Note: the PDK is modified. The flow below ran on IHP SG13G2 with a modified .lib file, in which the cells' delays, pin capacitances and power were randomly rescaled. The results are therefore not those of the original IHP SG13G2. The other PDK files (.lef, .gds, wire RC) are unchanged.

--- src/rtl/seg_pkg.sv ---
// Shared constants and helpers for the multiplexed 7-segment display path.
// Segment bit order is a..g at bits 0..6, active-high (1 = lit).
package seg_pkg;

    localparam int unsigned DIGITS = 4;
    localparam int unsigned SEGS   = 7;
    localparam int unsigned IDX_W  = 2;

    localparam int unsigned SEG_A = 0;
    localparam int unsigned SEG_B = 1;
    localparam int unsigned SEG_C = 2;
    localparam int unsigned SEG_D = 3;
    localparam int unsigned SEG_E = 4;
    localparam int unsigned SEG_F = 5;
    localparam int unsigned SEG_G = 6;

    // Glyphs written g..a, active-high
    localparam logic [SEGS-1:0] CHAR_U = 7'b0111110;
    localparam logic [SEGS-1:0] CHAR_P = 7'b1110011;

    // Pick digit idx's seven segments out of the packed parallel bus
    function automatic logic [SEGS-1:0] digit_segs(
        input logic [DIGITS*SEGS-1:0] bus,
        input logic [IDX_W-1:0]       idx
    );
        logic [SEGS-1:0] segs;
        case (idx)
            2'd0:    segs = bus[0*SEGS +: SEGS];
            2'd1:    segs = bus[1*SEGS +: SEGS];
            2'd2:    segs = bus[2*SEGS +: SEGS];
            2'd3:    segs = bus[3*SEGS +: SEGS];
            default: segs = {SEGS{1'b0}};
        endcase
        return segs;
    endfunction

    // Active-high one-hot digit select for slot idx
    function automatic logic [DIGITS-1:0] digit_onehot(input logic [IDX_W-1:0] idx);
        logic [DIGITS-1:0] sel;
        case (idx)
            2'd0:    sel = 4'b0001;
            2'd1:    sel = 4'b0010;
            2'd2:    sel = 4'b0100;
            2'd3:    sel = 4'b1000;
            default: sel = 4'b0000;
        endcase
        return sel;
    endfunction

endpackage

--- src/rtl/seg_scan_driver_scan_timer.sv ---
// Slot/digit/frame timebase for the display scan: owns the slot counter,
// the digit index and the blink frame counter, and emits the derived strobes.
module scan_timer
    import seg_pkg::*;
#(
    parameter int unsigned DIV          = 50000,
    parameter int unsigned BLANK        = 1000,
    parameter int unsigned BLINK_FRAMES = 128
) (
    input  logic             clk,
    input  logic             reset,
    input  logic             enable,
    output logic             slot_blank,
    output logic [IDX_W-1:0] idx,
    output logic             capture,
    output logic             blink_off
);

    localparam int unsigned CNT_W = (DIV > 1) ? $clog2(DIV) : 1;
    localparam int unsigned BF_N  = 2 * BLINK_FRAMES;
    localparam int unsigned BF_W  = (BF_N > 1) ? $clog2(BF_N) : 1;

    localparam logic [CNT_W-1:0] CNT_LAST  = CNT_W'(DIV - 1);
    localparam logic [CNT_W-1:0] CNT_BLANK = CNT_W'(BLANK);
    localparam logic [CNT_W-1:0] CNT_ZERO  = CNT_W'(0);
    localparam logic [BF_W-1:0]  BF_LAST   = BF_W'(BF_N - 1);
    localparam logic [BF_W-1:0]  BF_HALF   = BF_W'(BLINK_FRAMES);
    localparam logic [BF_W-1:0]  BF_ZERO   = BF_W'(0);
    localparam logic [BF_W-1:0]  BF_ONE    = BF_W'(1);
    localparam logic [CNT_W-1:0] CNT_ONE   = CNT_W'(1);

    logic [CNT_W-1:0] cnt_q, cnt_d;
    logic [IDX_W-1:0] idx_q, idx_d;
    logic [BF_W-1:0]  bf_q,  bf_d;
    logic             slot_last_s;
    logic             frame_wrap_s;

    assign slot_last_s  = (cnt_q == CNT_LAST);
    assign frame_wrap_s = enable && slot_last_s && (idx_q == 2'd3);

    // Next-state for the slot counter, digit index and blink frame counter
    always_comb begin
        cnt_d = cnt_q;
        idx_d = idx_q;
        bf_d  = bf_q;
        if (!enable) begin
            // Park the scan at the start of digit 0; blink phase is kept
            cnt_d = CNT_ZERO;
            idx_d = 2'd0;
        end else if (slot_last_s) begin
            cnt_d = CNT_ZERO;
            idx_d = idx_q + 2'd1;
        end else begin
            cnt_d = cnt_q + CNT_ONE;
        end

        if (frame_wrap_s) begin
            if (bf_q == BF_LAST) begin
                bf_d = BF_ZERO;
            end else begin
                bf_d = bf_q + BF_ONE;
            end
        end else begin
            bf_d = bf_q;
        end
    end

    // Timebase state registers with synchronous reset
    always_ff @(posedge clk) begin
        if (reset) begin
            cnt_q <= CNT_ZERO;
            idx_q <= 2'd0;
            bf_q  <= BF_ZERO;
        end else begin
            cnt_q <= cnt_d;
            idx_q <= idx_d;
            bf_q  <= bf_d;
        end
    end

    assign slot_blank = (cnt_q < CNT_BLANK);
    assign idx        = idx_q;
    assign capture    = enable && (cnt_q == CNT_ZERO) && (idx_q == 2'd0);
    assign blink_off  = (bf_q >= BF_HALF);

endmodule

--- src/rtl/seg_scan_driver.sv ---
// Time-multiplexes a 4-digit parallel segment bus onto one shared segment
// pin set with one-hot digit selects, ghost blanking, frame snapshots and blink.
module seg_scan_driver
    import seg_pkg::*;
#(
    parameter int unsigned DIV            = 50000,
    parameter int unsigned BLANK          = 1000,
    parameter int unsigned BLINK_FRAMES   = 128,
    parameter bit          SEG_ACTIVE_LOW = 1'b1,
    parameter bit          DIG_ACTIVE_LOW = 1'b1
) (
    input  logic                     clk,
    input  logic                     reset,
    input  logic                     enable,
    input  logic                     blink_en,
    input  logic [DIGITS*SEGS-1:0]   seg_in,
    output logic [SEGS-1:0]          seg_out,
    output logic [DIGITS-1:0]        dig_sel,
    output logic                     frame_start
);

    // XOR masks that both define the "off" level and apply pin polarity
    localparam logic [SEGS-1:0]   SEG_OFF = SEG_ACTIVE_LOW ? 7'h7F : 7'h00;
    localparam logic [DIGITS-1:0] DIG_OFF = DIG_ACTIVE_LOW ? 4'hF : 4'h0;

    logic             slot_blank_s;
    logic [IDX_W-1:0] idx_s;
    logic             capture_s;
    logic             blink_off_s;

    logic [DIGITS*SEGS-1:0] snap_q, snap_d;
    logic [SEGS-1:0]        seg_lit_s;
    logic [DIGITS-1:0]      dig_lit_s;
    logic [SEGS-1:0]        seg_out_q, seg_out_d;
    logic [DIGITS-1:0]      dig_sel_q, dig_sel_d;
    logic                   frame_start_q, frame_start_d;

    scan_timer #(
        .DIV          (DIV),
        .BLANK        (BLANK),
        .BLINK_FRAMES (BLINK_FRAMES)
    ) u_scan_timer (
        .clk        (clk),
        .reset      (reset),
        .enable     (enable),
        .slot_blank (slot_blank_s),
        .idx        (idx_s),
        .capture    (capture_s),
        .blink_off  (blink_off_s)
    );

    // Frame snapshot: the bus is only sampled at the start of digit 0's slot
    always_comb begin
        if (capture_s) begin
            snap_d = seg_in;
        end else begin
            snap_d = snap_q;
        end
    end

    // Active-high pin image for the current slot, then polarity applied
    always_comb begin
        seg_lit_s = 7'h00;
        dig_lit_s = 4'h0;
        if (enable && !slot_blank_s) begin
            dig_lit_s = digit_onehot(idx_s);
            if (blink_en && blink_off_s) begin
                seg_lit_s = 7'h00;
            end else begin
                seg_lit_s = digit_segs(snap_q, idx_s);
            end
        end else begin
            seg_lit_s = 7'h00;
            dig_lit_s = 4'h0;
        end
        seg_out_d     = seg_lit_s ^ SEG_OFF;
        dig_sel_d     = dig_lit_s ^ DIG_OFF;
        frame_start_d = capture_s;
    end

    // Snapshot and output registers with synchronous reset
    always_ff @(posedge clk) begin
        if (reset) begin
            snap_q        <= {(DIGITS*SEGS){1'b0}};
            seg_out_q     <= SEG_OFF;
            dig_sel_q     <= DIG_OFF;
            frame_start_q <= 1'b0;
        end else begin
            snap_q        <= snap_d;
            seg_out_q     <= seg_out_d;
            dig_sel_q     <= dig_sel_d;
            frame_start_q <= frame_start_d;
        end
    end

    assign seg_out     = seg_out_q;
    assign dig_sel     = dig_sel_q;
    assign frame_start = frame_start_q;

endmodule
--- config.mk ---
export PLATFORM = ihp-sg13g2
export DESIGN_NAME = seg_scan_driver
export DESIGN_NICKNAME = d
export VERILOG_FILES = /design/src/rtl/seg_pkg.sv /design/src/rtl/seg_scan_driver_scan_timer.sv /design/src/rtl/seg_scan_driver.sv
export SDC_FILE = /design/constraint.sdc
export NUM_CORES = 1
export LEC_CHECK = 0
export BUFFER_PORTS_ARGS = -buffer_cell sg13g2_buf_2
export CAP_MARGIN = 15
export CORE_MARGIN = 24
export CORE_UTILIZATION = 45
export DETAILED_ROUTE_END_ITERATION = 7
export LIB_FILES = /design/modified/sg13g2_stdcell_typ_1p20V_25C.lib
export PLACE_DENSITY = 0.72
export RECOVER_POWER = 100
export SLEW_MARGIN = 15
export SYNTH_ARGS = -nofsm -noshare
export SYNTH_HDL_FRONTEND = slang
export SYNTH_SLANG_ARGS = --single-unit
--- constraint.sdc ---
create_clock -name clk -period 1.2 [get_ports clk]
set_clock_uncertainty 0.2 [all_clocks]
set_input_delay 0 -clock clk [delete_from_list [all_inputs] [get_ports clk]]
set_output_delay 0 -clock clk [all_outputs]
set_load 0.05 [all_outputs]
--- ihp-sg13g2_excerpts/config.mk ---
# Some lines of ihp-sg13g2/config.mk
# A value set with ?= is a default, which the design's own settings replace.
export DONT_USE_CELLS += \
sg13g2_lgcp_1 \
sg13g2_sighold \
sg13g2_slgcp_1 \
sg13g2_dfrbp_2
export CORE_MARGIN ?= 17.5
export PLACE_DENSITY ?= 0.65
export MIN_ROUTING_LAYER    ?= Metal2
export MAX_ROUTING_LAYER    ?= Metal5
--- ihp-sg13g2_excerpts/tech.lef ---
# Some lines of ihp-sg13g2/lef/sg13g2_tech.lef
LAYER Metal1
  TYPE ROUTING ;
  DIRECTION HORIZONTAL ;
  PITCH 0.42 ;
  WIDTH 0.16 ;
END Metal1
LAYER Metal2
  TYPE ROUTING ;
  DIRECTION VERTICAL ;
  PITCH 0.48 ;
  WIDTH 0.20 ;
END Metal2
LAYER Metal3
  TYPE ROUTING ;
  DIRECTION HORIZONTAL ;
  PITCH 0.42 ;
  WIDTH 0.20 ;
END Metal3
LAYER Metal4
  TYPE ROUTING ;
  DIRECTION VERTICAL ;
  PITCH 0.48 ;
  WIDTH 0.20 ;
END Metal4
LAYER Metal5
  TYPE ROUTING ;
  DIRECTION HORIZONTAL ;
  PITCH 0.42 ;
  WIDTH 0.20 ;
END Metal5
# Some lines of ihp-sg13g2/lef/sg13g2_stdcell.lef
SITE CoreSite
  CLASS CORE ;
  SIZE 0.48 BY 3.78 ;
END CoreSite
--- ihp-sg13g2_excerpts/setRC.tcl ---
# Some lines of ihp-sg13g2/setRC.tcl
# kohm/um and pF/um, for estimates until the routed wires are extracted.
set_layer_rc -layer Metal2 -resistance 2.53519E-03 -capacitance 1.69121E-04
set_layer_rc -layer Metal3 -resistance 1.54329E-03 -capacitance 1.82832E-04
set_layer_rc -layer Metal4 -resistance 6.31424E-04 -capacitance 1.66454E-04
set_layer_rc -layer Metal5 -resistance 6.84051E-04 -capacitance 8.57431E-05
set_wire_rc -signal -resistance 2.07259E-03 -capacitance 1.73072E-04
set_wire_rc -clock -resistance 2.48603E-03 -capacitance 1.44812E-04
--- ihp-sg13g2_excerpts/modified/cells.lib ---
/* modified .lib (not the original values) */
/* An excerpt, not the whole library; the values are the modified ones that the flow read. Cells:
   for some kinds of gate, the type with the most instances after synthesis of run 1. It also covers
   part of the worst setup path after layout of run 1. Some of that path's arcs have their delay
   table, with only the index points near the path's slews and loads. Where several tables fit an
   arc's edges, the slowest sets its delay; tables that set no delay on this path are left out.
   Further tables are examples, with their first few index points only. Everything else is left out.
   */
/* /design/modified/sg13g2_stdcell_typ_1p20V_25C.lib (modified) */
library (sg13g2_stdcell_typ_1p20V_25C) {
  delay_model : table_lookup;
  capacitive_load_unit (1,pf);
  leakage_power_unit : "1pW";
  time_unit : "1ns";
  voltage_unit : "1V";
  nom_voltage : 1.2;
  power_lut_template (POWER_7x7ds1) {
    variable_1 : input_transition_time;
    variable_2 : total_output_net_capacitance;
  }
  lu_table_template (TIMING_DELAY_7x7ds1) {
    variable_1 : input_net_transition;
    variable_2 : total_output_net_capacitance;
  }
  power_lut_template (passive_POWER_7x1ds1) {
    variable_1 : input_transition_time;
  }
  cell (sg13g2_a21oi_1) {
    area : 9.072;
    cell_leakage_power : 120.201;
    pin (Y) {
      direction : "output";
      function : "!((A1*A2)+B1)";
      timing () {
        related_pin : "A1";
        timing_sense : negative_unate;
        timing_type : combinational;
        cell_rise (TIMING_DELAY_7x7ds1) {
          index_1 ("0.0186, 0.0966");
          index_2 ("0.001, 0.0234, 0.039");
          values ( \
            "0.032368, 0.123305, 0.185428", \
            "0.050127, 0.145702, 0.208117" \
          );
        }
      }
    }
    pin (A1) {
      direction : "input";
      capacitance : 0.00274267;
    }
    pin (A2) {
      direction : "input";
      capacitance : 0.00277504;
    }
    pin (B1) {
      direction : "input";
      capacitance : 0.00261924;
    }
  }
  cell (sg13g2_and4_1) {
    area : 14.5152;
    cell_leakage_power : 215.711;
    pin (X) {
      direction : "output";
      function : "(A*B*C*D)";
    }
    pin (A) {
      direction : "input";
      capacitance : 0.00279633;
    }
    pin (B) {
      direction : "input";
      capacitance : 0.00294503;
    }
    pin (C) {
      direction : "input";
      capacitance : 0.0029396;
    }
    pin (D) {
      direction : "input";
      capacitance : 0.002949;
    }
  }
  cell (sg13g2_and4_2) {
    area : 16.3296;
    pin (X) {
      direction : "output";
      function : "(A*B*C*D)";
      timing () {
        related_pin : "B";
        timing_sense : positive_unate;
        timing_type : combinational;
        cell_rise (TIMING_DELAY_7x7ds1) {
          index_1 ("0.0186, 0.0966");
          index_2 ("0.001, 0.0468, 0.078");
          values ( \
            "0.132471, 0.217056, 0.257261", \
            "0.158759, 0.243289, 0.283871" \
          );
        }
      }
    }
    pin (A) {
      direction : "input";
      capacitance : 0.00280093;
    }
    pin (B) {
      direction : "input";
      capacitance : 0.00294124;
    }
    pin (C) {
      direction : "input";
      capacitance : 0.00293866;
    }
    pin (D) {
      direction : "input";
      capacitance : 0.00294658;
    }
  }
  cell (sg13g2_buf_1) {
    area : 7.2576;
    cell_leakage_power : 193.055;
    pin (X) {
      direction : "output";
      function : "A";
      timing () {
        related_pin : "A";
        timing_sense : positive_unate;
        timing_type : combinational;
        cell_rise (TIMING_DELAY_7x7ds1) {
          index_1 ("0.0186, 0.0966, 0.174");
          index_2 ("0.001, 0.0234, 0.039");
          values ( \
            "0.0372757, 0.0864863, 0.119168", \
            "0.0622307, 0.111921, 0.144656", \
            "0.077841, 0.128084, 0.160757" \
          );
        }
      }
    }
    pin (A) {
      direction : "input";
      capacitance : 0.0027387;
    }
  }
  cell (sg13g2_dfrbpq_1) {
    area : 48.9888;
    cell_leakage_power : 505.411;
    pin (Q) {
      direction : "output";
      function : "IQ";
    }
    pin (CLK) {
      direction : "input";
      capacitance : 0.00279738;
      internal_power () {
        rise_power (passive_POWER_7x1ds1) {
          index_1 ("0.0186, 0.0966");
          values ( \
            "0.0101631, 0.00980766" \
          );
        }
      }
    }
    pin (D) {
      direction : "input";
      capacitance : 0.00143382;
    }
    pin (RESET_B) {
      direction : "input";
      capacitance : 0.00513753;
    }
    ff (IQ,IQN) {
      clear : "RESET_B'";
      clocked_on : "CLK";
      next_state : "D";
    }
  }
  cell (sg13g2_dfrbpq_2) {
    area : 50.8032;
    pin (Q) {
      direction : "output";
      function : "IQ";
      timing () {
        related_pin : "CLK";
        timing_sense : non_unate;
        timing_type : rising_edge;
        cell_rise (TIMING_DELAY_7x7ds1) {
          index_1 ("0.0186, 0.0966");
          index_2 ("0.001, 0.0468");
          values ( \
            "0.179203, 0.255992", \
            "0.21938, 0.29616" \
          );
        }
      }
    }
    pin (CLK) {
      direction : "input";
      capacitance : 0.00280685;
    }
    pin (D) {
      direction : "input";
      capacitance : 0.00143751;
    }
    pin (RESET_B) {
      direction : "input";
      capacitance : 0.00518203;
    }
    ff (IQ,IQN) {
      clear : "RESET_B'";
      clocked_on : "CLK";
      next_state : "D";
    }
  }
  cell (sg13g2_inv_1) {
    area : 5.4432;
    cell_leakage_power : 74.9738;
    pin (Y) {
      direction : "output";
      function : "!(A)";
      timing () {
        related_pin : "A";
        timing_sense : negative_unate;
        timing_type : combinational;
        cell_rise (TIMING_DELAY_7x7ds1) {
          index_1 ("0.0186, 0.0966, 0.174");
          index_2 ("0.001, 0.0234");
          values ( \
            "0.0152179, 0.0628237", \
            "0.0294767, 0.0942605", \
            "0.0365999, 0.119162" \
          );
        }
      }
    }
    pin (A) {
      direction : "input";
      capacitance : 0.00266673;
    }
  }
  cell (sg13g2_mux2_1) {
    area : 18.144;
    cell_leakage_power : 201.998;
    pin (X) {
      direction : "output";
      function : "(!S*A0)+(S*A1)";
      timing () {
        related_pin : "S";
        timing_sense : negative_unate;
        timing_type : combinational;
        when : "(A0 * !A1)";
        cell_fall (TIMING_DELAY_7x7ds1) {
          index_1 ("0.0966, 0.174");
          index_2 ("0.001, 0.0234");
          values ( \
            "0.168552, 0.233237", \
            "0.189401, 0.25397" \
          );
        }
      }
      internal_power () {
        related_pin : "S";
        rise_power (POWER_7x7ds1) {
          index_1 ("0.0186, 0.0966");
          index_2 ("0.001, 0.0234, 0.039");
          values ( \
            "0.00662604, 0.00690388, 0.00692396", \
            "0.00655936, 0.00682311, 0.00686574" \
          );
        }
      }
    }
    pin (A0) {
      direction : "input";
      capacitance : 0.00266933;
    }
    pin (A1) {
      direction : "input";
      capacitance : 0.00276923;
    }
    pin (S) {
      direction : "input";
      capacitance : 0.0048483;
    }
  }
  cell (sg13g2_nand2_1) {
    area : 7.2576;
    cell_leakage_power : 141.367;
    pin (Y) {
      direction : "output";
      function : "!(A*B)";
      timing () {
        related_pin : "A";
        timing_sense : negative_unate;
        timing_type : combinational;
        cell_fall (TIMING_DELAY_7x7ds1) {
          index_1 ("0.0186, 0.0966, 0.174");
          index_2 ("0.0234, 0.039");
          values ( \
            "0.122901, 0.186004", \
            "0.163943, 0.227875", \
            "0.199186, 0.267488" \
          );
        }
      }
    }
    pin (A) {
      direction : "input";
      capacitance : 0.00259734;
    }
    pin (B) {
      direction : "input";
      capacitance : 0.00268031;
    }
  }
  cell (sg13g2_nor2b_1) {
    area : 9.072;
    cell_leakage_power : 183.664;
    pin (Y) {
      direction : "output";
      function : "!(A+!B_N)";
      internal_power () {
        related_pin : "B_N";
        rise_power (POWER_7x7ds1) {
          index_1 ("0.0186, 0.0966");
          index_2 ("0.001, 0.0234");
          values ( \
            "0.00480242, 0.00498652", \
            "0.00469276, 0.00492841" \
          );
        }
      }
    }
    pin (A) {
      direction : "input";
      capacitance : 0.00321583;
    }
    pin (B_N) {
      direction : "input";
      capacitance : 0.00249252;
    }
  }
  cell (sg13g2_nor4_2) {
    area : 21.7728;
    pin (Y) {
      direction : "output";
      function : "!(A+B+C+D)";
      timing () {
        related_pin : "D";
        timing_sense : negative_unate;
        timing_type : combinational;
        cell_rise (TIMING_DELAY_7x7ds1) {
          index_1 ("0.0966, 0.174, 0.3294");
          index_2 ("0.001, 0.0468");
          values ( \
            "0.0657683, 0.277804", \
            "0.0793516, 0.298555", \
            "0.0983508, 0.342296" \
          );
        }
      }
    }
    pin (A) {
      direction : "input";
      capacitance : 0.00633477;
    }
    pin (B) {
      direction : "input";
      capacitance : 0.00628888;
    }
    pin (C) {
      direction : "input";
      capacitance : 0.00623927;
    }
    pin (D) {
      direction : "input";
      capacitance : 0.00608737;
    }
  }
  cell (sg13g2_o21ai_1) {
    area : 9.072;
    cell_leakage_power : 221.62;
    pin (Y) {
      direction : "output";
      function : "!((A1+A2)*B1)";
      timing () {
        related_pin : "A1";
        timing_sense : negative_unate;
        timing_type : combinational;
        cell_rise (TIMING_DELAY_7x7ds1) {
          index_1 ("0.0186, 0.0966");
          index_2 ("0.001, 0.0234");
          values ( \
            "0.0715204, 0.239281", \
            "0.102023, 0.273954" \
          );
        }
      }
    }
    pin (A1) {
      direction : "input";
      capacitance : 0.00333783;
    }
    pin (A2) {
      direction : "input";
      capacitance : 0.00330719;
    }
    pin (B1) {
      direction : "input";
      capacitance : 0.00317753;
    }
  }
  cell (sg13g2_or2_1) {
    area : 9.072;
    cell_leakage_power : 172.343;
    pin (X) {
      direction : "output";
      function : "(A+B)";
      timing () {
        related_pin : "A";
        timing_sense : positive_unate;
        timing_type : combinational;
        cell_rise (TIMING_DELAY_7x7ds1) {
          index_1 ("0.0186, 0.0966");
          index_2 ("0.001, 0.0234");
          values ( \
            "0.042275, 0.0917557", \
            "0.0701478, 0.120021" \
          );
        }
      }
    }
    pin (A) {
      direction : "input";
      capacitance : 0.00298719;
    }
    pin (B) {
      direction : "input";
      capacitance : 0.00277952;
    }
  }
  cell (sg13g2_tiehi) {
    area : 7.2576;
    cell_leakage_power : 97.551;
    pin (L_HI) {
      direction : "output";
      function : "1";
    }
  }
  cell (sg13g2_xnor2_1) {
    area : 14.5152;
    cell_leakage_power : 208.401;
    pin (Y) {
      direction : "output";
      function : "!(A^B)";
      timing () {
        related_pin : "A";
        timing_sense : non_unate;
        timing_type : combinational;
        cell_rise (TIMING_DELAY_7x7ds1) {
          index_1 ("0.0186, 0.0966");
          index_2 ("0.001, 0.0234");
          values ( \
            "0.0397092, 0.136083", \
            "0.0598146, 0.159566" \
          );
        }
      }
    }
    pin (A) {
      direction : "input";
      capacitance : 0.00725211;
    }
    pin (B) {
      direction : "input";
      capacitance : 0.00656392;
    }
  }
}
# results with the modified .lib
# Word-level counts from Yosys, hierarchy flattened

Index checks and enable logic that the tools add are counted.

Output and inout bits: 12
Logic and storage cells: 37
Bits in registers: 66
Input bits: 32

Muxes and demuxes: 6
Add/subtract/negate cells: 3
Order comparisons: 2
Reductions and logical operators: 11
Bitwise logic cells: 3
Equality and inequality tests: 5

Operators with widths:

| operator              | number |
|---|---|
| $pmux 7 s4            | 1 |
| $add 16x1->16 const B | 1 |
| $eq 16x16->1 const B  | 1 |
| $logic_not 16->1      | 1 |
| $lt 16x10->1 const B  | 1 |
| $pmux 4 s4            | 1 |
| $mux 7                | 2 |
| $add 8x1->8 const B   | 1 |
| $eq 8x8->1 const B    | 1 |
| $ge 8x8->1 const B    | 1 |
| $mux 8                | 1 |
| $not 7->7             | 1 |
| $logic_and 1x1->1     | 6 |
| $eq 2x2->1 const B    | 2 |
| $mux 4                | 1 |
| $not 4->4             | 1 |
| $reduce_or 3->1       | 1 |
| $add 2x1->2 const B   | 1 |
| $eq 2x1->1 const B    | 1 |
| $logic_not 2->1       | 1 |
| $reduce_or 2->1       | 1 |
| $logic_not 1->1       | 1 |
| $not 1->1             | 1 |

# Logic depth before layout (Yosys ltp)

Gate-level depths: netlist of run 1.

Depth after elaboration: 5
Mapped depth: 6
Gate-level depth less buffers: 4

# Hierarchy

From an unflattened synthesis of run 1, not the netlist that was laid out.

Cells, all modules: 321
Area total of the unflattened synthesis: 5,855.1 sq um

By module, submodules not included:

| module          | cells each | seq. area each (sq um) | times used | area an instance (sq um) |
|---|---|---|---|---|
| seg_scan_driver | 162        | 1,959.6                | 1          | 3,244.1 |
| scan_timer      | 159        | 1,273.7                | 1          | 2,610.9 |

# Worst setup path before layout of run 1

No wires, ideal clock.

Path kind: reg-to-reg
From: register u_scan_timer.cnt_q[4]
To: register u_scan_timer.bf_q[2]
Library setup time: 130 ps
Period minus slack after synthesis: 1,193 ps
Buffers on the path: 1
Path slack: 7 ps
Arrival time: 863 ps
Required time: 870 ps
Stages on the path, launching flop included: 6
Cell sequence: dfrbpq_1 > nor3_2 > nand4_1 > buf_2 > nor4_1 > mux2_1

Longest elaborated chain between the ends: 3

Ends and longest elaborated chain:

| what                           | RTL line                         | source |
|---|---|---|
| start: declaration             | seg_scan_driver_scan_timer.sv:32 | `logic [CNT_W-1:0] cnt_q, cnt_d;` |
| start signal: assignment       | seg_scan_driver_scan_timer.sv:75 | `cnt_q <= cnt_d;` |
| $eq 16x16->1                   | seg_scan_driver_scan_timer.sv:38 | `assign slot_last_s = (cnt_q == CNT_LAST);` |
| $logic_and 1x1->1 (2 in a row) | seg_scan_driver_scan_timer.sv:39 | `assign frame_wrap_s = enable && slot_last_s && (idx_q == 2'd3);` |
| end signal: assignment         | seg_scan_driver_scan_timer.sv:73 | `bf_q <= BF_ZERO;` |
| end signal: assignment         | seg_scan_driver_scan_timer.sv:77 | `bf_q <= bf_d;` |
| end: declaration               | seg_scan_driver_scan_timer.sv:34 | `logic [BF_W-1:0] bf_q, bf_d;` |

Every way passes these cells.
A chain may end at the register's enable or synchronous reset.

# Worst setup path after layout of run 1

From: register u_scan_timer.cnt_q[0]
To: register u_scan_timer.bf_q[2]

Same word-level chain as after synthesis.

# Use of the excerpt's cells after synthesis of run 1

Cells by type:

| library cell                  | number | total area (sq um) |
|---|---|---|
| dfrbpq_1                      | 66     | 3,233.3 |
| nor2b_1                       | 65     | 589.7 |
| mux2_1                        | 37     | 671.3 |
| nand2_1                       | 16     | 116.1 |
| buf_1                         | 14     | 101.6 |
| xnor2_1                       | 8      | 116.1 |
| and4_1                        | 3      | 43.5 |
| a21oi_1                       | 3      | 27.2 |
| o21ai_1                       | 3      | 27.2 |
| inv_1                         | 3      | 16.3 |
| or2_1                         | 2      | 18.1 |
| tiehi                         | 1      | 7.3 |
| types not in the excerpt (18) | 99     | 1,215.6 |
| total                         | 320    | 6,183.5 |

# Worst setup path after layout of run 1, arc by arc

Extracted parasitics: loads include the wires, and delays are computed at the effective capacitance, not at the whole load.

Path kind: reg-to-reg
Launch clock arrival: 0.2572 ns

Arcs:

| library cell | timing arc | edge in and out | wire delay to the input (ns) | input slew (ns) | load (pF) | cell delay (ns) | output arrival (ns) |
|---|---|---|---|---|---|---|---|
| dfrbpq_2     | CLK to Q   | rise to rise    | 0.0000                       | 0.0235          | 0.0197    | 0.2130          | 0.4703 |
| and4_2       | B to X     | rise to rise    | 0.0002                       | 0.0560          | 0.0204    | 0.1808          | 0.6512 |
| nand2_1      | A to Y     | rise to fall    | 0.0003                       | 0.0628          | 0.0279    | 0.1642          | 0.8157 |
| nor4_2       | D to Y     | fall to rise    | 0.0003                       | 0.1645          | 0.0095    | 0.1180          | 0.9340 |
| mux2_1       | S to X     | rise to fall    | 0.0002                       | 0.1157          | 0.0056    | 0.1869          | 1.1211 |

Arrival time: 1.1212 ns
Required time: 1.1301 ns
Path slack: 0.0089 ns

# results with the modified .lib
==> results of run 1 <==
[layout make-up]
class	count	area share
sequential	66	0.3719
timing repair buffer	145	0.1850
clock buffer	31	0.05926
tie	66	0.05470
inverter	3	0.001865
multi-input combinational	230	0.3272
[power by group through the flow]
stage	logic (W)	registers, W	clock network [W]
finish	0.000363	0.00280	0.00184
global route	0.000395	0.00280	0.00197
CTS	0.000354	0.00280	0.00188
detailed placement	0.000279	0.00282	0
global placement	0.000275	0.00281	0
floorplan	0.000197	0.00281	0
[metrics by stage]
| stage | util | TNS (ns) |
|---|---|---|
| floorplan | - | 0 |
| global placement | 0.5555 | 0 |
| detailed placement | 0.5555 | -0.04068 |
| CTS | 0.6429 | 0 |
| global route | 0.6593 | -0.6419 |
| finish | 0.6593 | 0 |
[per-layer routing]
metal   up-vias  track usage  share of wire  wire (um)
Metal1     1522            -              -          -
Metal3       74      0.08807           0.41       4721
Metal4        0    0.0006725          0.034        397
Metal5        -            0              0          0
Metal2     1187       0.1550           0.56       6460
[cells in the final DEF (no fill, tap or decap), drive strengths merged]
cell	synthesis	layout
dfrbpq	66	66
tiehi	1	66
a221oi	1	1
xnor2	8	8
a21oi	3	3
nor3	5	5
nor2b	65	65
inv	3	3
or3	1	1
and3	3	3
or2	2	2
dlygate4sd3	0	38
nor2	27	27
nand4	10	10
o21ai	3	3
buf	20	138
nand3b	1	1
nand2	16	16
mux2	37	37
nor4	14	14
mux4	7	7
xor2	6	6
nand3	12	12
and2	3	3
nand2b	3	3
and4	3	3
[worst max path at each step]
stage                           startpoint                    to  slack, ns  depth (start not counted)
floorplan            u_scan_timer.cnt_q[4]  u_scan_timer.bf_q[2]      0.007                          5
global placement    u_scan_timer.cnt_q[12]  u_scan_timer.bf_q[4]      0.003                          5
detailed placement  u_scan_timer.cnt_q[12]  u_scan_timer.bf_q[5]      -0.02                          5
CTS                    u_scan_timer.idx[0]             snap_q[8]     0.0003                          6
global route         u_scan_timer.cnt_q[3]  u_scan_timer.bf_q[2]      -0.04                          4
finish               u_scan_timer.cnt_q[0]  u_scan_timer.bf_q[2]      0.009                          4
[flip-flops by register name (all words and copies together), names as in the netlist]
register	count
u_scan_timer.cnt_q	16
u_scan_timer.idx	2
snap_q	28
u_scan_timer.bf_q	8
seg_out	7
frame_start	1
dig_sel	4
[cells by family after synthesis]
group / Yosys count / share of synthesized area
flops: 66 / 0.5229
other cells: 1 / 0.001174
simple gates: 165 / 0.2433
compound gates: 7 / 0.01115
buf+inv: 23 / 0.03697
xor+xnor: 14 / 0.03286
mux: 44 / 0.1517
[worst max-delay path: cells and delay by family (launching register included)]
family	cells	cell delay [ns]
flip-flops	1	0.21
AND/OR/NAND/NOR	3	0.46
multiplexers	1	0.19
[what timing repair did]
item / CTS / global route
endpoints found under the hold margin: 66 / 0
gates resized for setup: 2 / 40
setup endpoints to repair: 2 / 56
pin swaps: 1 / 16
hold buffers: 38 / 0
setup buffers: 0 / 7
==> flow_summary.toml, run 1 <==
[outcome]
status = "finished, violations left"
violations = "max-fanout violations"

[yosys]
yosys_warnings = 1
yosysUniqueCellTypes = 30
syn_inst = 320
yosysMostFrequentCell = "dfrbpq_1"
synth_top_area_frac = 0.5229
synth_common_cells = "dfrbpq_1 (66), nor2b_1 (65), mux2_1 (37)"
synth_ff_type = "dfrbpq_1"
ys_ff_latch = 66
synth_top_cell_by_area = "dfrbpq_1"
syn_avg_cell_area_um2 = 19.32
netlist_area_um2 = 6183
seq_area_frac_synth = 0.5229
synthTopCellsByArea = "dfrbpq_1 (52%), mux2_1 (11%), nor2b_1 (9.5%)"

[cells_and_area]
final_cells = 541
fin_nets = 561
area_growth_syn_to_layout_pct = 41.61
diodes = 0
stdcell_area_um2 = 8756
multi_input_area_um2 = 2865
drive_gt1_frac = 0.2163
seq_area_um2 = 3257
n_fill_cell = 625

[power_and_ir_drop]
p_sw_frac = 0.1661
total_power_w = 0.005005
power_frac_seq = 0.559
power_density_nw_per_um2 = 571.6
power.share.combinational = 0.072
ir_drop_v = 0.009447
p_sw_w = 0.0008315
p_leak_nw = 551.8
p_clk_frac = 0.368
p_int_w = 0.004173

[route]
postRouteAntennaNets = 0
wire_per_inst_um = 21.40
viasPerCell = 5.144
drc = 0
dr.first_iter.drc_count = 119
num_vias = 2783
dr.pass1.iters = 4
totalWireLength_um = 11580

[sta]
final_max_slew_viol_count = 0
final.period_utilization = 0.9926
setup_ws_ns = 0.008887
hold_viol = 0
tightest_slew_ns = 0.2725
min_period_ns = 1.191
drv_fanout = 1
max-slew-margin-rel = 0.8913
fmax_mhz = 839.6
setup_viol = 0
rsz0062_at_grt = "yes"
holdWs_ns = 0.04930

[floorplan]
die_y_um = 165.2
floorplan.initialDensity = 0.4656
ios = 44
row_count = 30
coreArea_um2 = 13280
die_w_um = 165.2
dieArea_um2 = 27300
tap_cells = 0

[grt]
grt_pass1_wl_um = 18140
grt_usage = 0.05901
grt_pass1_vias = 2929
gr-total-overflow = 0
antenna_found_initial = 0
grt_max_degree = 17

[placement]
portBuffers = 43
placed_area_um2 = 7377
dp_cells = 465
place_ws_ns = -0.02395
gp_congestion = 0.4897
place_hpwl_um = 8311

[hold_path]
hold_start = "seg_in[6]"
min_path_type = "primary input to flip-flop"
min_to = "snap_q[6]"
min_path_cells = 4

[clock_network]
cts_buffers = 17
insertion_delay_ns = 0.26
cts.sinks = 66
tritoncts = "done"
clockRootBuffer = "buf_4"
path_clk_slew_ns = 0.02
clockBufferDepth = 2
htreeDepth = 4

[worst_setup_path]
r2r_setup_slack_ns = 0.009
start_kind = "flip-flop"
critPathCaptureType = "flip-flop"
r2r.worst_path.cells = 4
cp_data_arrival_time_ns = 1.12
slowest_delay_ns = 0.21
cp.required_ns = 1.13
worstReg2RegStart = "u_scan_timer.cnt_q[0]"
criticalPathCategory = "flip-flop to flip-flop"
critPathSlowestCell = "dfrbpq_2"
r2r_end = "u_scan_timer.bf_q[2]"
cp_max_fo = 5
crit_chain = "and4_2, nand2_1, nor4_2, mux2_1"

[job]
maxCapViolations = 0
(Power assumes the default switching activity.)
==> run 2: changes to the inputs <==
SETUP_SLACK_MARGIN = 0.2   (was unset)
SLEW_MARGIN = 40   (was 15)
# results with the modified .lib
==> run 2 against run 1 <==
Net effect:
- the run ends with max-fanout violations, negative setup slack unresolved
- non-clock buffer count increased by 16
- maximum frequency decreased by 1.4%
- combinational power increased by 6.3%
- critical path depth increased by 2
- sequential power about the same
- largest cell class unchanged
==> flow_summary.toml, run 2 (same netlist as run 1, synthesis figures left out) <==
[outcome]
status = "finished, violations left"
violations = "max-fanout violations, negative setup slack"

[route]
wire_per_inst_um = 21.22
drc = 0
viasPerCell = 5.108
dr.first_iter.drc_count = 118
postRouteAntennaNets = 0
totalWireLength_um = 11820
dr.pass1.iters = 4
num_vias = 2845

[clock_network]
cts_buffers = 17
path_clk_slew_ns = 0.02
htreeDepth = 4
clockBufferDepth = 2
insertion_delay_ns = 0.26
clockRootBuffer = "buf_4"
cts.sinks = 66
tritoncts = "done"

[sta]
min_period_ns = 1.208
rsz0062_at_grt = "yes"
setup_viol = 7
final_max_slew_viol_count = 0
hold_viol = 0
tightest_slew_ns = 0.2326
drv_fanout = 1
setup_ws_ns = -0.008354
final.period_utilization = 1.007
finalSetupTns_ns = -0.03044
max-slew-margin-rel = 0.9072
fmax_mhz = 827.6

[grt]
grt_pass1_vias = 3075
gr-total-overflow = 0
grt-busiest-layer = "Metal2"
grt_max_degree = 17
grt.metal4_usage = 0.001513
antenna_found_initial = 0
use_metal2 = 0.1580
grt_usage = 0.06122
grt_pass1_wl_um = 18840
use_metal3 = 0.09289

[power_and_ir_drop]
p_leak_nw = 529.9
total_power_w = 0.005014
ir_drop_v = 0.02665
power_density_nw_per_um2 = 555.9

[floorplan]
ios = 44
floorplan.initialDensity = 0.4656
die_y_um = 165.2
coreArea_um2 = 13280
row_count = 30
die_w_um = 165.2
dieArea_um2 = 27300
tap_cells = 0

[cells_and_area]
final_cell_mix = "buf_1 (71), tiehi (66), nor2b_1 (64), buf_2 (53), dfrbpq_1 (50)"
largest-register = "snap_q"
final_common_cell = "buf_1"
stdcell_area_um2 = 9019
largest_reg_flops = 28
utilization = 0.6791
diodes = 0
drive_gt1_frac = 0.2513
reg_top3 = "snap_q (28), u_scan_timer.cnt_q (16), u_scan_timer.bf_q (8)"
final_cells = 557
fin_nets = 577
area_growth_syn_to_layout_pct = 45.86

[worst_setup_path]
cp_data_arrival_time_ns = 1.14
critPathSlowestCell = "dfrbpq_2"
critPathCaptureType = "flip-flop"
start_kind = "flip-flop"
criticalPathCategory = "flip-flop to flip-flop"
cp_max_fo = 8
slowest_delay_ns = 0.20
crit_chain = "nor3_2, nand4_1, buf_4, buf_1, nor4_2, mux2_1"
cp.required_ns = 1.13

[placement]
placed_area_um2 = 7490
dp_cells = 464
portBuffers = 43
place_hpwl_um = 8501
gp_congestion = 0.4806

[hold_path]
min_path_type = "primary input to flip-flop"

[job]
maxCapViolations = 0
## run 2: cell types whose count changed in the layout (fill, tap and decap cells not counted), sizes merged
cell         before  now
buf             138  153
dlygate4sd3      38   39
## run 2: metal layers
metal	up-vias	wire length, um
Metal2	1229	6694
Metal3	51	4891
Metal5	-	0
Metal4	0	232
Metal1	1565	-
## run 2: through the flow
step           worst slack (ns)  hold WS, ns
5_1_grt                 -0.1005     0.002590
4_1_cts                -0.01753     -0.01742
3_5_place_dp          -0.008789      0.03053
3_3_place_gp           -0.02684      0.02842
6_report              -0.008354     0.003444
2_1_floorplan           0.02690     -0.05395
## run 2: critical path: cells and delay by family, from the launching register on
| family | cells | cell delay [ns] |
|---|---|---|
| simple gates | 3 | 0.34 |
| flops | 1 | 0.20 |
| mux | 1 | 0.17 |
| buf+inv | 2 | 0.17 |
## run 2: layout make-up
cell class | instances | area (um^2)
Fill cell | 610 | 4262
Sequential cell | 66 | 3262
Multi-Input combinational cell | 230 | 2947
Timing Repair Buffer | 161 | 1804
Clock buffer | 31 | 511.7
Tie cell | 66 | 479.0
Inverter | 3 | 16.33
## run 2: path summary, 6_finish.rpt
kind,to,startpoint,slack (ns),depth (start not counted)
max,u_scan_timer.bf_q[3],u_scan_timer.cnt_q[7],-0.008,6
min,snap_q[27],enable,0.003,6
max reg2reg,u_scan_timer.bf_q[3],u_scan_timer.cnt_q[7],-0.008,6
min reg2reg,u_scan_timer.cnt_q[0],u_scan_timer.cnt_q[0],0.14,2
## run 2: repair_timing
action                     4_1_cts  5_1_grt
setup endpoints to repair       62       62
setup buffers                   10       13
cloned                           0        0
hold buffers                    39        0
pin swaps                       17       15
hold endpoints to repair        64        0
resized for setup               33       13
## run 2: power by group
group | internal (W) | total [W] | switching (W)
logic | 0.000242 | 0.000386 | 0.000143
clock network | 0.00115 | 0.00183 | 0.000683
registers | 0.00277 | 0.00280 | 0.0000228
==> run 3: changes to the inputs <==
ABC_AREA = 1   (was unset)
PLACE_DENSITY = 0.73   (was 0.72)
# results with the modified .lib
==> run 3 against run 2 <==
Net effect:
- the run still ends with max-fanout violations, negative setup slack unresolved
- sequential share of layout area increased by 0.47 points
- die area down 7.8%
- setup slack lost 0.049 ns
- cell area decreased by 1.8%
- area after synthesis fell by 11%
- global-route usage grew 0.79 points
- combinational power is 7.8% higher
==> flow_summary.toml, run 3 <==
[outcome]
status = "finished, violations left"
violations = "max-fanout violations, negative setup slack"

[sta]
max-slew-margin-rel = 0.9279
finalSetupTns_ns = -1.116
setup_viol = 49
rsz0062_at_grt = "yes"
final_max_slew_viol_count = 0
fmax_mhz = 795.1
min_period_ns = 1.258
setup_ws_ns = -0.05777
final.period_utilization = 1.048
drv_fanout = 1
tightest_slew_ns = 0.1807
hold_viol = 0

[job]
maxCapViolations = 0

[yosys]
seq_area_frac_synth = 0.5866
synth_ff_type = "dfrbpq_1"
ys_ff_latch = 66
synth_top_cell_by_area = "dfrbpq_1"
yosys_warnings = 1
synth_top_area_frac = 0.5866
synth_common_cells = "nor2_1 (99), dfrbpq_1 (66), nor3_1 (56)"
yosysMostFrequentCell = "nor2_1"
syn_avg_cell_area_um2 = 15.98
synthTopCellsByArea = "dfrbpq_1 (59%), nor2_1 (13%), nor3_1 (9.2%)"
netlist_area_um2 = 5512
yosysUniqueCellTypes = 25
syn_inst = 345

[worst_setup_path]
crit_cells = 8
critPathLaunch = "u_scan_timer.cnt_q[5]"
r2r_setup_slack_ns = -0.06
crit_chain = "inv_1, nand3_1, or4_1, nor2_2, buf_2, buf_4, nor2_2, nor3_1"
critPathBufInv = 3
r2r.worst_path.cells = 8
cp_common_cell = "nor2_2"
criticalPathCategory = "flip-flop to flip-flop"
slowest_delay_ns = 0.21
worstReg2RegStart = "u_scan_timer.cnt_q[5]"
r2r_end = "snap_q[14]"
cp_max_fo = 5
start_kind = "flip-flop"
cp.required_ns = 1.12
worst_setup_path_endpoint = "snap_q[14]"
critPathCaptureType = "flip-flop"
cp_top_family = "simple AND/OR/NAND/NOR gates"
cp_data_arrival_time_ns = 1.17
critPathSlowestCell = "dfrbpq_1"

[route]
metal2_length_um = 7028
wl_metal3_um = 4870
wire_per_inst_um = 21.12
postRouteAntennaNets = 0
wl_metal4_um = 793
totalWireLength_um = 12730
drc = 0
viasPerCell = 5.068
dr.pass1.iters = 4
dr.first_iter.drc_count = 151
num_vias = 3056

[grt]
grt_usage = 0.06913
grt_max_degree = 17
antenna_found_initial = 0
gr-total-overflow = 0
grt_pass1_wl_um = 19910
grt_pass1_vias = 3098

[power_and_ir_drop]
p_sw_w = 0.0009303
power_density_nw_per_um2 = 576.1
power.share.combinational = 0.082
p_leak_nw = 400.1
total_power_w = 0.005104
p_int_w = 0.004173
p_sw_frac = 0.1823
p_clk_frac = 0.365
power_frac_seq = 0.553
ir_drop_v = 0.008838

[floorplan]
floorplan.initialDensity = 0.4717
tap_cells = 0
row_count = 28
coreArea_um2 = 11680
ios = 44
dieArea_um2 = 25180
die_y_um = 158.7
die_w_um = 158.7

[clock_network]
htreeDepth = 4
insertion_delay_ns = 0.26
clockRootBuffer = "buf_4"
cts.sinks = 66
clockBufferDepth = 2
cts_buffers = 17
tritoncts = "done"
path_clk_slew_ns = 0.02

[placement]
placed_area_um2 = 6980
dp_cells = 493
place_hpwl_um = 7986
gp_congestion = 0.4863
place_ws_ns = -0.01369
portBuffers = 43

[cells_and_area]
final_cell_mix = "tiehi (66), buf_1 (63), dlygate4sd3_1 (60), dfrbpq_1 (59), buf_2 (54)"
drive_gt1_frac = 0.3085
stdcell_area_um2 = 8860
largest_reg_flops = 28
area_growth_syn_to_layout_pct = 60.73
diodes = 0
final_cells = 603
final_common_cell = "tiehi"
largest-register = "snap_q"
reg_top3 = "snap_q (28), u_scan_timer.cnt_q (16), u_scan_timer.bf_q (8)"
fin_nets = 623

[hold_path]
min_path_type = "primary input to flip-flop"
run 3: power by group through the flow:
stage          Clock (W)  Sequential [W]  Combinational, W
3_5_place_dp           0         0.00284          0.000267
3_3_place_gp           0         0.00284          0.000262
5_1_grt          0.00199         0.00283          0.000454
6_report         0.00186         0.00282          0.000416
4_1_cts          0.00188         0.00282          0.000391
2_1_floorplan          0         0.00283          0.000207
run 3: layout make-up:
type / instances / area (um^2)
clock buffer: 31 / 515.3
fill: 461 / 2825
inverter: 36 / 223.2
multi-input combinational: 230 / 2357
sequential: 66 / 3246
tie: 66 / 479.0
timing repair buffer: 174 / 2039
run 3: metrics by stage:
step,hold slack [ns],utilization
after floorplan,-0.1080,-
after global placement,-0.05533,0.5974
after detailed placement,-0.05581,0.5974
after CTS,0.03115,0.7461
after global routing,0.04116,0.7582
final,0.04505,0.7582
run 3: repair_timing:
action | CTS | global route
setup buffers | 12 | 7
endpoints found under the hold margin | 66 | 0
setup endpoints to repair | 64 | 64
pin swaps | 13 | 6
hold buffers | 60 | 0
resized for setup | 29 | 31
run 3: cells by family after synthesis:
| kind of cell | Yosys count | synth area share |
|---|---|---|
| compound gates | 20 | 0.03646 |
| other cells | 1 | 0.001317 |
| flops | 66 | 0.5866 |
| simple gates | 205 | 0.3094 |
| xor+xnor | 5 | 0.01317 |
| buf+inv | 48 | 0.05300 |
run 3: how the worst min path moves through the flow:
stage                from              endpoint  cells past startpoint
2_1_floorplan  seg_in[15]            snap_q[15]                      2
3_3_place_gp   seg_in[12]            snap_q[12]                      3
3_5_place_dp   seg_in[13]            snap_q[13]                      3
4_1_cts             reset             snap_q[5]                      4
5_1_grt             reset  u_scan_timer.bf_q[1]                      4
6_report            reset  u_scan_timer.bf_q[1]                      4
run 3: layer usage:
metal,vias up,GRT usage,share of wire
Metal2,1335,0.1924,0.55
Metal4,5,0.0008754,0.062
Metal3,101,0.09452,0.38
Metal5,-,0,0.0032
Metal1,1615,-,-
run 3: worst min-delay path, stage by stage:
cell and delay (ns):
dlygate4sd3_1 0.26, buf_2 0.07, buf_1 0.09, nor3_1 0.04
